`config.mk`:
```
export PLATFORM = asap7
export DESIGN_NAME = pulse_stretcher
export DESIGN_NICKNAME = d
export VERILOG_FILES = /design/src/rtl/pulse_stretcher.sv
export SDC_FILE = /design/constraint.sdc
export NUM_CORES = 1
export LEC_CHECK = 0
export BUFFER_PORTS_ARGS = -buffer_cell BUFx3_ASAP7_75t_R
export CORE_UTILIZATION = 30
export CORNER = BC
export DETAILED_ROUTE_END_ITERATION = 6
export PLACE_DENSITY = 0.57
export SLEW_MARGIN = 20
export SYNTH_ARGS = -nofsm -noshare
export SYNTH_HDL_FRONTEND = slang
export SYNTH_SLANG_ARGS = --single-unit
```
`constraint.sdc`:
```
# times in ps, capacitances in fF
create_clock -name i_clk -period 330 [get_ports i_clk]
set_clock_uncertainty 20 [all_clocks]
set_input_delay 99 -clock i_clk [delete_from_list [all_inputs] [get_ports i_clk]]
set_output_delay 99 -clock i_clk [all_outputs]
set_load 5 [all_outputs]
```
`src/rtl/pulse_stretcher.sv`:
```
// Stretches single-cycle event strobes into fixed-width output pulses separated by a
// fixed minimum gap; events arriving mid-pulse are queued and replayed in order.
module pulse_stretcher #(
  parameter int HOLD_CYCLES = 25_000_000,
  parameter int GAP_CYCLES  = 12_500_000,
  parameter int PEND_W      = 4
) (
  input  logic              i_clk,
  input  logic              i_reset,
  input  logic              i_pi,
  output logic              o_po,
  output logic              o_busy,
  output logic [PEND_W-1:0] o_pending,
  output logic              o_overflow
);

  localparam int MAXC  = (HOLD_CYCLES > GAP_CYCLES) ? HOLD_CYCLES : GAP_CYCLES;
  localparam int CNT_W = (MAXC > 1) ? $clog2(MAXC + 1) : 1;

  localparam logic [CNT_W-1:0]  HOLD_LOAD = CNT_W'(HOLD_CYCLES - 1);
  localparam logic [CNT_W-1:0]  GAP_LOAD  = CNT_W'(GAP_CYCLES - 1);
  localparam logic [CNT_W-1:0]  CNT_ONE   = CNT_W'(1);
  localparam logic [PEND_W-1:0] PEND_ONE  = PEND_W'(1);
  localparam logic [PEND_W-1:0] PEND_MAX  = '1;

  typedef enum logic [1:0] {
    S_IDLE = 2'd0,
    S_HOLD = 2'd1,
    S_GAP  = 2'd2
  } state_t;

  state_t            r_state;
  state_t            w_state_nxt;
  logic [CNT_W-1:0]  r_cnt;
  logic [CNT_W-1:0]  w_cnt_nxt;
  logic [PEND_W-1:0] r_pend;
  logic [PEND_W-1:0] w_pend_nxt;
  logic              r_ovf;
  logic              w_ovf_nxt;
  logic              r_po;
  logic              w_last;
  logic              w_pend_full;

  assign w_last      = (r_cnt == '0);
  assign w_pend_full = (r_pend == PEND_MAX);

  always_ff @(posedge i_clk or posedge i_reset) begin
    if (i_reset) begin
      r_state <= S_IDLE;
      r_cnt   <= '0;
      r_pend  <= '0;
      r_ovf   <= 1'b0;
      r_po    <= 1'b0;
    end else begin
      r_state <= w_state_nxt;
      r_cnt   <= w_cnt_nxt;
      r_pend  <= w_pend_nxt;
      r_ovf   <= w_ovf_nxt;
      r_po    <= (w_state_nxt == S_HOLD);
    end
  end

  always_comb begin
    w_state_nxt = r_state;
    w_cnt_nxt   = r_cnt;
    w_pend_nxt  = r_pend;
    w_ovf_nxt   = r_ovf;
    case (r_state)
      S_IDLE: begin
        if (i_pi) begin
          w_state_nxt = S_HOLD;
          w_cnt_nxt   = HOLD_LOAD;
        end
      end
      S_HOLD: begin
        if (w_last) begin
          w_state_nxt = S_GAP;
          w_cnt_nxt   = GAP_LOAD;
        end else begin
          w_cnt_nxt = r_cnt - CNT_ONE;
        end
        if (i_pi) begin
          if (w_pend_full) w_ovf_nxt = 1'b1;
          else             w_pend_nxt = r_pend + PEND_ONE;
        end
      end
      S_GAP: begin
        if (w_last) begin
          // A queued event takes priority; a same-cycle Pi then replaces the one consumed.
          if (r_pend != '0) begin
            w_state_nxt = S_HOLD;
            w_cnt_nxt   = HOLD_LOAD;
            if (!i_pi) w_pend_nxt = r_pend - PEND_ONE;
          end else if (i_pi) begin
            w_state_nxt = S_HOLD;
            w_cnt_nxt   = HOLD_LOAD;
          end else begin
            w_state_nxt = S_IDLE;
          end
        end else begin
          w_cnt_nxt = r_cnt - CNT_ONE;
          if (i_pi) begin
            if (w_pend_full) w_ovf_nxt = 1'b1;
            else             w_pend_nxt = r_pend + PEND_ONE;
          end
        end
      end
      default: begin
        w_state_nxt = S_IDLE;
        w_cnt_nxt   = '0;
        w_pend_nxt  = '0;
      end
    endcase
  end

  assign o_po       = r_po;
  assign o_busy     = (r_state != S_IDLE);
  assign o_pending  = r_pend;
  assign o_overflow = r_ovf;

endmodule
```
# [After elaboration in Yosys (flattened, before gate mapping)]
# Index checks and enable logic that the tools add are counted.
[word_totals] regBits=33 in_bits=3 output_inout_bits=7
[op_classes] addsub=3 n_eq_ne=7 muxes=21 bitwise=1 reduce_logical=7
[ops] cell="$mux W25" n=4
[ops] cell="$pmux W25 S3" n=1
[ops] cell="$logic_not A25 Y1" n=1
[ops] cell="$sub A25 B1 Y25 const B" n=1
[ops] cell="$mux W4" n=5
[ops] cell="$pmux W4 S3" n=1
[ops] cell="$mux W2" n=3
[ops] cell="$ne A3 B3 Y1 const B" n=2
[ops] cell="$pmux W2 S3" n=1
[ops] cell="$mux W1" n=5
[ops] cell="$add A4 B1 Y4 const B" n=1
[ops] cell="$eq A2 B1 Y1 const B" n=2
[ops] cell="$eq A4 B4 Y1 const B" n=1
[ops] cell="$reduce_bool A2 Y1" n=2
[ops] cell="$reduce_bool A4 Y1" n=1
[ops] cell="$sub A4 B1 Y4 const B" n=1
[ops] cell="$reduce_and A3 Y1" n=1
[ops] cell="$eq A2 B2 Y1 const B" n=1
[ops] cell="$logic_not A2 Y1" n=1
[ops] cell="$ne A2 B2 Y1 const B" n=1
[ops] cell="$pmux W1 S2" n=1
[ops] cell="$reduce_and A2 Y1" n=1
[ops] cell="$not A1 Y1" n=1

# [Longest topological paths before layout]
# Gate-level depths: netlist (run 1).
[logic_depth] word_depth=5 depth_mapped=8 mapped_depth_nobuf=6

# [Worst setup path before layout (run 1)]
# No wires, ideal clock.
[synth_path] path_type="reg-to-reg" from="reg r_cnt[2]" to="reg r_cnt[5]" t_arrival_ps=214.7 path_slack_ps=80.5 path_stages_with_launch=8 period_less_slack_ps=249.5 path_cell_list="DFFASRHQNx1 AND5x1 AND5x2 AND3x1 BUFx3 OR2x6 AND2x4 AO221x2"
[synth_between] elab_chain_len=3
[synth_rtl] item="from (decl)" line="34" text="logic [CNT_W-1:0] r_cnt;"
[synth_rtl] item="from (signal assigned)" line="56" text="r_cnt <= w_cnt_nxt;"
[synth_rtl] item="$sub A25 B1 Y25 or $logic_not A25 Y1 (tied branches)" line="80, 101, 44"
[synth_rtl] item="$mux W25, on equally long branches" line="88, 76"
[synth_rtl] item="$pmux W25 S3 *" line="68" text="case (r_state)"
[synth_rtl] item="named net w_cnt_nxt[5]" line="35" text="logic [CNT_W-1:0] w_cnt_nxt;"
# Mark *: on every way through the listed nets, which the timed path passes. The rest lies on a longest branch.
# A chain may end at the register's enable or synchronous reset.

==> results of run 1 <==
==> power groups by stage <==
| stage | Clock [mW] | Combinational, mW | Sequential [mW] |
|---|---|---|---|
| 3_5_place_dp | 0 | 0.352 | 0.313 |
| 6_report | 0.0995 | 0.355 | 0.310 |
| 3_3_place_gp | 0 | 0.352 | 0.314 |
| 4_1_cts | 0.101 | 0.353 | 0.309 |
| 2_1_floorplan | 0 | 0.310 | 0.299 |
| 5_1_grt | 0.106 | 0.369 | 0.316 |
==> flip-flops by register name, summed over array words and instances (netlist names) <==
register and cells:
r_cnt 25, o_pending 4, o_overflow 1, o_po 1, r_state 1
==> synth_stat cells, types with 2 or more instances <==
master / n / area, µm²
AND2x2: 12 / 1.05
AND2x4: 2 / 0.292
AND3x1: 21 / 1.84
AND4x1: 10 / 1.02
AND4x2: 7 / 0.816
AND5x1: 3 / 0.350
AO21x1: 36 / 3.15
AO21x2: 4 / 0.408
AO221x1: 3 / 0.437
AO221x2: 4 / 0.642
AO32x1: 7 / 0.816
AOI21x1: 4 / 0.467
BUFx3: 3 / 0.262
BUFx6f: 3 / 0.437
DFFASRHQNx1: 32 / 12.1
INVx1: 39 / 1.71
NAND2x1: 13 / 1.14
NOR2x1: 6 / 0.525
OA21x2: 14 / 1.43
OAI22x1: 4 / 0.583
OR3x1: 10 / 0.875
XNOR2x2: 3 / 0.481
==> worst min path at each step <==
stage,from,depth (start not counted),endpoint
6_report,r_cnt[6],1,r_cnt[6]
5_1_grt,o_overflow,2,o_overflow
4_1_cts,o_overflow,2,o_overflow
3_5_place_dp,o_overflow,2,o_overflow
3_3_place_gp,o_overflow,2,o_overflow
2_1_floorplan,r_cnt[6],1,r_cnt[6]
==> per-layer routing <==
metal	routed length, µm	vias up	GRT usage
M7	0	-	0
M5	18	0	0.0172
M1	-	950	-
M4	38	11	0.0114
M2	304	1427	0.137
M6	0	0	0
M3	328	123	0.110
==> area by class of cell <==
cell class	instances	area share
multi-input cells	171	0.476
flip-flops and latches	32	0.330
well taps	76	0.0603
inverters	39	0.0464
tie cells	32	0.0381
repair buffers	12	0.0286
clock buffers	7	0.0183
clock inverters	1	0.00198
==> placed cells by master, fill, tap and decap left out, types with 2 or more instances in the layout <==
cell type,count
BUFx2,6
INVx1,39
NOR2x1,6
TIEHIx1,32
AO221x1,3
OA21x2,14
AO221x2,4
BUFx3,12
AO21x2,4
AND4x1,10
AND2x2,12
OR3x1,10
NAND2x1,13
AO21x1,36
AND4x2,7
AOI21x1,4
AND2x4,2
AND3x1,21
AO32x1,7
OAI22x1,4
XNOR2x2,3
AND5x1,3
DFFASRHQNx1,32
==> worst max-delay path, delay by kind of cell, from the launching register on <==
kind,cells,cell delay (ps)
DFF,1,56
buffers and inverters,2,40
and+or+nand+nor,1,29
==> logic make-up (layout without fill, tap and decap cells) <==
group / after synthesis / count (layout) / share of synthesized area
other cells: 1 / 32 / 0.00136
buf+inv: 46 / 59 / 0.0771
compound gates: 78 / 78 / 0.254
flops: 32 / 32 / 0.377
xor+xnor: 4 / 4 / 0.0200
simple gates: 89 / 89 / 0.270
==> reports/metrics.cfg, run 1 <==
[timing]
worstMarginPinSlew_ps = 98.0
rsz0062_at_grt = no
period_share = 0.871
relSlewSlack = 0.694
min_period_ps = 287
tns_ps = 0
worst_hold_slack_ps = 26.8
hold_viol = 0
clock.fmax_ghz = 3.48
fin_ws_ps = 42.6
maxSlewViolCount = 0
finalSetupViolCount = 0

[clocking]
cts-root-buf = BUFx2
cts_setup_buffers = 0
cts_hold_buffers = 0
clkSinkCount = 32
h-tree-depth = 2
post_cts_resized = 0
clkLatencyLatePin_ps = 38
cts_tree = done
cts_buffers = 5
cts.clk_slew.worst_paths_ps = 24
clockBufferDepth = 2

[finish]
finalInstanceArea_um2 = 36.7
fin_util = 0.347
layout-drive-gt1-share = 0.241
area_growth_pct = 14.3
seq_area_um2 = 12.1
antenna_cells = 0
fin_nets = 296
stdcell_count = 370
fill_cells = 534
multi_input_area_um2 = 17.5

[job]
drv_cap = 0

[placement]
dp_hpwl_um = 522
dp_cells = 362
place_ws_ps = 52.3
placed_area_um2 = 36.0
io_buffers = 9
gp_congestion = 0.541

[worst_setup_path]
arrival_ps = 168
crit_required_ps = 211
crit-reg2reg-launch = r_cnt[2]
end_kind = primary output
worstPathMaxFanout = 19
path_class = flop to primary output
worstRegToRegCells = 6
reg2reg_slack_ps = 55
worstPathCellList = AND2x4 -> INVx1 -> BUFx3
cpPeakStageDelay_ps = 56
worstSetupStartpointType = flop
slowest_stage = DFFASRHQNx1
endpoint = o_busy
rr_endpoint = r_cnt[13]
crit_path_start = o_po

[routing]
first_iter_violations = 63
vias = 2511
drcViolationCount = 0
wl_um = 689
drt-wirelength-per-cell_um = 1.86
ant_nets = 0
first_pass_iters = 4
vias_per_cell = 6.79

[global_route]
track_usage = 0.0564
grt_pass1_vias = 2192
grt_max_degree = 20
grt.overflow.total = 0
grt_pass1_wl_um = 1110

[synth]
syn-cell-area_um2 = 32.1
syn_area_per_cell_um2 = 0.129
synth-main-ff-cell = DFFASRHQNx1
synthArstFlopShare = 1.00
synthCells = 250
ys_ff_latch = 32
ys_warn_count = 1
seq_area_frac_synth = 0.377
synth_cell_type_count = 32

[floorplan]
die_w_um = 12.4
start_util = 0.304
num_rows = 38
core_area_um2 = 106
io_pins = 10
die_h_um = 12.4
die-area_um2 = 153

[power_and_ir_drop]
power_density_mw_per_mm2 = 20800
p_seq_frac = 0.406
switchingPower_mw = 0.314
power_mw = 0.764
power_switching_share = 0.411
ir_drop_mv = 2.87
p_int_mw = 0.450
p_comb_frac = 0.464
p_leak_nw = 19.1
clock_power_share = 0.130

[hold_path]
min_path_type = flop to flop

[run_status]
outcome = finished, final reports clean

Power figures use the tool's default switching activity.
==> inputs of run 2 (changes only) <==
- CTS_BUF_LIST: not set -> BUFx4_ASAP7_75t_R BUFx8_ASAP7_75t_R BUFx16f_ASAP7_75t_R
- PLACE_DENSITY: 0.57 -> not set
- PLACE_DENSITY_LB_ADDON: not set -> 0.15
==> run 2 against run 1 <==
Against the previous run:
- utilization rose by 0.055 points
- critical path type unchanged
- highest routed layer unchanged
- first-iteration DRC count is 6.3% higher
- critical path depth is the same
- sequential power hardly changed
- combinational power is essentially flat
- register-to-register slack about the same
==> reports/metrics.cfg, run 2 (synthesis results as in run 1) <==
[clocking]
post_cts_resized = 0  ; unchanged
clockBufferDepth = 2  ; unchanged
clkSinkCount = 32  ; unchanged
cts.clk_slew.worst_paths_ps = 15  ; -9 ps
cts_hold_buffers = 0  ; unchanged
cts-root-buf = BUFx4
cts_buffers = 5  ; unchanged
cts_tree = done
clkLatencyLatePin_ps = 41  ; +3 ps
cts_setup_buffers = 0  ; unchanged
h-tree-depth = 2  ; unchanged

[worst_setup_path]
end_kind = primary output
worstPathCellList = AND2x4 -> INVx1 -> BUFx3
worstSetupStartpointType = flop
worstRegToRegCells = 6  ; unchanged
slowest_stage = DFFASRHQNx1
crit-reg2reg-launch = r_cnt[2]
worstPathMaxFanout = 19  ; unchanged
arrival_ps = 184  ; +16 ps
cp_num_buf_inv = 2  ; unchanged
reg2reg_slack_ps = 54  ; about the same
path_delay_family = flip-flops
path_class = flop to primary output
rr_endpoint = r_cnt[18]
crit_required_ps = 211  ; about the same
cpPeakStageDelay_ps = 65  ; +9 ps

[run_status]
outcome = finished, final reports clean

[hold_path]
worstHoldEndpoint = o_overflow
min_path_type = flop to flop
holdCritStartpoint = o_overflow
hold_depth = 2  ; +1

[floorplan]
io_pins = 10  ; unchanged
die-area_um2 = 153  ; unchanged
num_rows = 38  ; unchanged
die_h_um = 12.4  ; unchanged
start_util = 0.304  ; unchanged
core_area_um2 = 106  ; unchanged
die_w_um = 12.4  ; unchanged

[finish]
final_common_cell = INVx1
area_growth_pct = 14.5
final_cell_mix = INVx1 (39), AO21x1 (36), DFFASRHQNx1 (32), TIEHIx1 (32), AND3x1 (21)
fill_cells = 550  ; +3.0%
antenna_cells = 0  ; unchanged
largest_reg_flops = 25  ; unchanged
fin_nets = 295  ; -0.34%
layout-drive-gt1-share = 0.239  ; -0.00259
finalInstanceArea_um2 = 36.8  ; +0.16%
top_register = r_cnt
seq_area_um2 = 12.1  ; unchanged
multi_input_area_um2 = 17.5  ; unchanged

[routing]
wl_m3_um = 340  ; +3.7%
wl_m2_um = 311  ; +2.3%
drcViolationCount = 0  ; unchanged
drt-wirelength-per-cell_um = 1.90  ; +2.0%
ant_nets = 0  ; unchanged
vias = 2465  ; -1.8%
first_pass_iters = 3  ; -1
wl_um = 701  ; +1.7%
m4WireLength_um = 35  ; -7.9%
first_iter_violations = 67  ; +6.3%
vias_per_cell = 6.68  ; -1.6%

[global_route]
grt.overflow.total = 0  ; unchanged
track_usage = 0.0573  ; +0.000883
grt_pass1_wl_um = 1100  ; -0.18%
grt_pass1_vias = 2123  ; -3.1%
grt_max_degree = 33  ; +65%

[placement]
io_buffers = 9  ; unchanged
gp_congestion = 0.542  ; +0.11%
dp_hpwl_um = 520  ; -0.46%
placed_area_um2 = 35.9  ; -0.24%

[timing]
rsz0062_at_grt = no
tns_ps = 0  ; unchanged
finalSetupViolCount = 0  ; unchanged
worstMarginPinSlew_ps = 78.0  ; -20.0 ps
min_period_ps = 303  ; +16.1 ps
hold_viol = 0  ; unchanged
period_share = 0.920  ; +0.0486
clock.fmax_ghz = 3.30  ; -5.3%
maxSlewViolCount = 0  ; unchanged
relSlewSlack = 0.756  ; +0.0624

[power_and_ir_drop]
clock_power_share = 0.145  ; +0.015
p_int_mw = 0.469  ; +4.1%
p_seq_frac = 0.398  ; -0.008
ir_drop_mv = 3.55  ; +24%
power_switching_share = 0.397  ; -0.0137
power_mw = 0.778  ; +1.8%
switchingPower_mw = 0.309  ; -1.6%
p_comb_frac = 0.456  ; -0.008
p_leak_nw = 19.1  ; about the same
power_density_mw_per_mm2 = 21100  ; +1.6%

[job]
drv_cap = 0  ; unchanged

-- run 2: cell count changes in the layout (fill, tap and decap cells not counted) --
cell    previous run  this run
BUFx2              6         0
BUFx3             12        11
INVx3              1         0
BUFx8              0         1
BUFx4              0         7
BUFx12             1         0
-- run 2: worst register-to-register path: cells and delay by family (launching register included) --
| kind | cells | stage delay, ps |
|---|---|---|
| AOI/OAI and AO/OA | 1 | 18 |
| DFF | 1 | 54 |
| and+or+nand+nor | 5 | 170 |
-- run 2: per-layer routing --
| layer | part of all wire | GRT usage |
|---|---|---|
| M3 | 0.49 | 0.112 |
| M6 | 0 | 0 |
| M5 | 0.019 | 0.0148 |
| M4 | 0.050 | 0.0127 |
| M2 | 0.44 | 0.141 |
| M7 | 0 | 0 |
-- run 2: area by class of cell --
| cell class | count | area share |
|---|---|---|
| inverter | 39 | 0.0464 |
| sequential | 32 | 0.330 |
| timing repair buffer | 11 | 0.0261 |
| clock buffer | 8 | 0.0242 |
| tap | 76 | 0.0602 |
| multi-input combinational | 171 | 0.475 |
| tie | 32 | 0.0380 |
-- run 2: worst max path at each step --
stage,from,endpoint,cells after the start,slack (ps)
floorplan,r_cnt[2],r_cnt[5],7,80
global placement,i_pi,r_cnt[13],6,53
detailed placement,i_pi,r_cnt[13],6,51
CTS,r_state[1],o_busy,3,28
global route,r_state[1],o_busy,3,19
finish,r_state[1],o_busy,3,27
-- run 2: power by group through the flow --
| stage | Sequential (mW) | Clock [mW] | Combinational [mW] |
|---|---|---|---|
| floorplan | 0.299 | 0 | 0.310 |
| global placement | 0.315 | 0 | 0.356 |
| detailed placement | 0.313 | 0 | 0.354 |
| CTS | 0.310 | 0.117 | 0.354 |
| global route | 0.315 | 0.122 | 0.371 |
| finish | 0.310 | 0.113 | 0.355 |
-- run 2: per-stage QoR --
step / std cells / hold WS [ps] / worst slack (ps) / util
final: 369 / 26.7 / 26.6 / 0.348
after global routing: 369 / 28.4 / 19.5 / 0.348
after detailed placement: 361 / 26.5 / 50.9 / 0.339
after global placement: 361 / 26.0 / 53.2 / 0.339
after floorplan: 281 / 23.3 / 80.5 / -
after CTS: 369 / 26.8 / 27.7 / 0.348
==> inputs of run 3 (changes only) <==
- CTS_CLUSTER_SIZE: not set -> 12
- PLACE_DENSITY_LB_ADDON: 0.15 -> 0.2
==> run 3 against run 2 <==
Against the previous run:
- utilization hardly changed
- sequential power about the same
- worst hold slack about the same
- power is essentially flat
- count of clock-buffer cells in the layout decreased by 1
- wire length fell by 2.0%
- critical path depth is the same
- critical endpoint unchanged
- highest routed layer unchanged
==> reports/metrics.cfg, run 3 (synthesis results as in run 1) <==
[routing]
first_iter_violations = 86  ; +28%
wl_um = 687  ; -2.0%
wl_m3_um = 321  ; -5.6%
drcViolationCount = 0  ; unchanged
m4WireLength_um = 47  ; +34%
first_pass_iters = 3  ; unchanged
ant_nets = 0  ; unchanged
vias_per_cell = 6.84  ; +2.4%
wl_m2_um = 303  ; -2.6%
drt-wirelength-per-cell_um = 1.87  ; -1.7%
vias = 2518  ; +2.2%

[finish]
final_cell_mix = INVx1 (39), AO21x1 (36), DFFASRHQNx1 (32), TIEHIx1 (32), AND3x1 (21)
antenna_cells = 0  ; unchanged
finalInstanceArea_um2 = 36.8  ; about the same
layout-drive-gt1-share = 0.236  ; -0.00261
final_common_cell = INVx1
top_register = r_cnt
area_growth_pct = 14.4  ; about the same
fin_util = 0.347  ; about the same
largest_reg_flops = 25  ; unchanged
fin_nets = 295  ; unchanged
stdcell_count = 368  ; -0.27%

[timing]
finalSetupViolCount = 0  ; unchanged
rsz0062_at_grt = no
period_share = 0.927  ; +0.00703
hold_viol = 0  ; unchanged
worstMarginPinSlew_ps = 79.9  ; +1.84 ps
clock.fmax_ghz = 3.27  ; -0.76%
fin_ws_ps = 24.2  ; -2.32 ps
worst_hold_slack_ps = 26.7  ; -0.0133 ps
relSlewSlack = 0.750  ; -0.00574
tns_ps = 0  ; unchanged
min_period_ps = 306  ; +2.32 ps
maxSlewViolCount = 0  ; unchanged

[hold_path]
worstHoldEndpoint = r_cnt[6]
min_path_type = flop to flop
holdCritStartpoint = r_cnt[6]
hold_depth = 1  ; -1

[job]
drv_cap = 0  ; unchanged

[floorplan]
core_area_um2 = 106  ; unchanged
die_h_um = 12.4  ; unchanged
die-area_um2 = 153  ; unchanged
num_rows = 38  ; unchanged
die_w_um = 12.4  ; unchanged
io_pins = 10  ; unchanged
start_util = 0.304  ; unchanged

[power_and_ir_drop]
ir_drop_mv = 3.27  ; -7.9%
power_mw = 0.778  ; about the same
p_leak_nw = 19.1  ; unchanged
power_density_mw_per_mm2 = 21200  ; about the same

[worst_setup_path]
crit_required_ps = 211  ; about the same
path_class = flop to primary output
reg2reg_slack_ps = 56  ; +2 ps
worstPathMaxFanout = 19  ; unchanged
crit-reg2reg-launch = r_cnt[2]
worstSetupStartpointType = flop
rr_endpoint = r_cnt[13]
end_kind = primary output
crit_path_start = r_state[1]
arrival_ps = 187  ; +2 ps
worstRegToRegCells = 6  ; unchanged

[clocking]
clkSinkCount = 32  ; unchanged
cts_buffers = 5  ; unchanged
clockBufferDepth = 2  ; unchanged
cts.clk_slew.worst_paths_ps = 15  ; about the same
clkLatencyLatePin_ps = 41  ; about the same
cts_hold_buffers = 0  ; unchanged
post_cts_resized = 0  ; unchanged
cts_setup_buffers = 0  ; unchanged
cts-root-buf = BUFx4
cts_tree = done
h-tree-depth = 2  ; unchanged

[run_status]
outcome = finished, final reports clean

[placement]
gp_congestion = 0.562  ; +3.8%
dp_hpwl_um = 509  ; -2.1%
place_ws_ps = 51.0  ; +0.111 ps
dp_cells = 361  ; unchanged
placed_area_um2 = 35.9  ; unchanged
io_buffers = 9  ; unchanged

[global_route]
track_usage = 0.0581  ; +0.000787
grt_max_degree = 33  ; unchanged
grt_pass1_vias = 2133  ; +0.47%
grt.overflow.total = 0  ; unchanged
grt_pass1_wl_um = 1110  ; +0.72%

[run 3: cell count changes in the layout (fill, tap and decap cells not counted), sizes merged]
cell | previous run | this run
BUF | 19 | 18
[run 3: area by class of cell]
| cell class | instances | area [µm²] |
|---|---|---|
| well taps | 76 | 2.22 |
| multi-input cells | 171 | 17.5 |
| fillers | 513 | 69.1 |
| repair buffers | 11 | 0.962 |
| clock buffers | 7 | 0.860 |
| tie cells | 32 | 1.40 |
| inverters | 39 | 1.71 |
| flip-flops and latches | 32 | 12.1 |
[run 3: how the worst max path moves through the flow]
| stage | slack, ps | end | cells past startpoint |
|---|---|---|---|
| CTS | 25 | o_busy | 3 |
| detailed placement | 51 | r_cnt[13] | 6 |
| global placement | 54 | r_cnt[13] | 6 |
| global route | 17 | o_busy | 3 |
| floorplan | 80 | r_cnt[5] | 7 |
| finish | 24 | o_busy | 3 |
[run 3: layer usage]
layer | vias to the layer above | global-route usage | share of wire
M1 | 947 | - | -
M2 | 1417 | 0.145 | 0.44
M3 | 142 | 0.110 | 0.47
M4 | 12 | 0.0132 | 0.068
M5 | 0 | 0.0167 | 0.022
M6 | 0 | 0 | 0
M7 | - | 0 | 0
[run 3: worst max-delay path, stage by stage (launching register included)]
cell and delay (ps):
DFFASRHQNx1 65, AND2x4 34, INVx1 19, BUFx3 21
[run 3: report_power, final]
group          total, mW  switching [mW]  internal [mW]
sequential         0.310          0.0868          0.224
combinational      0.354           0.173          0.181
clock              0.113          0.0498         0.0633
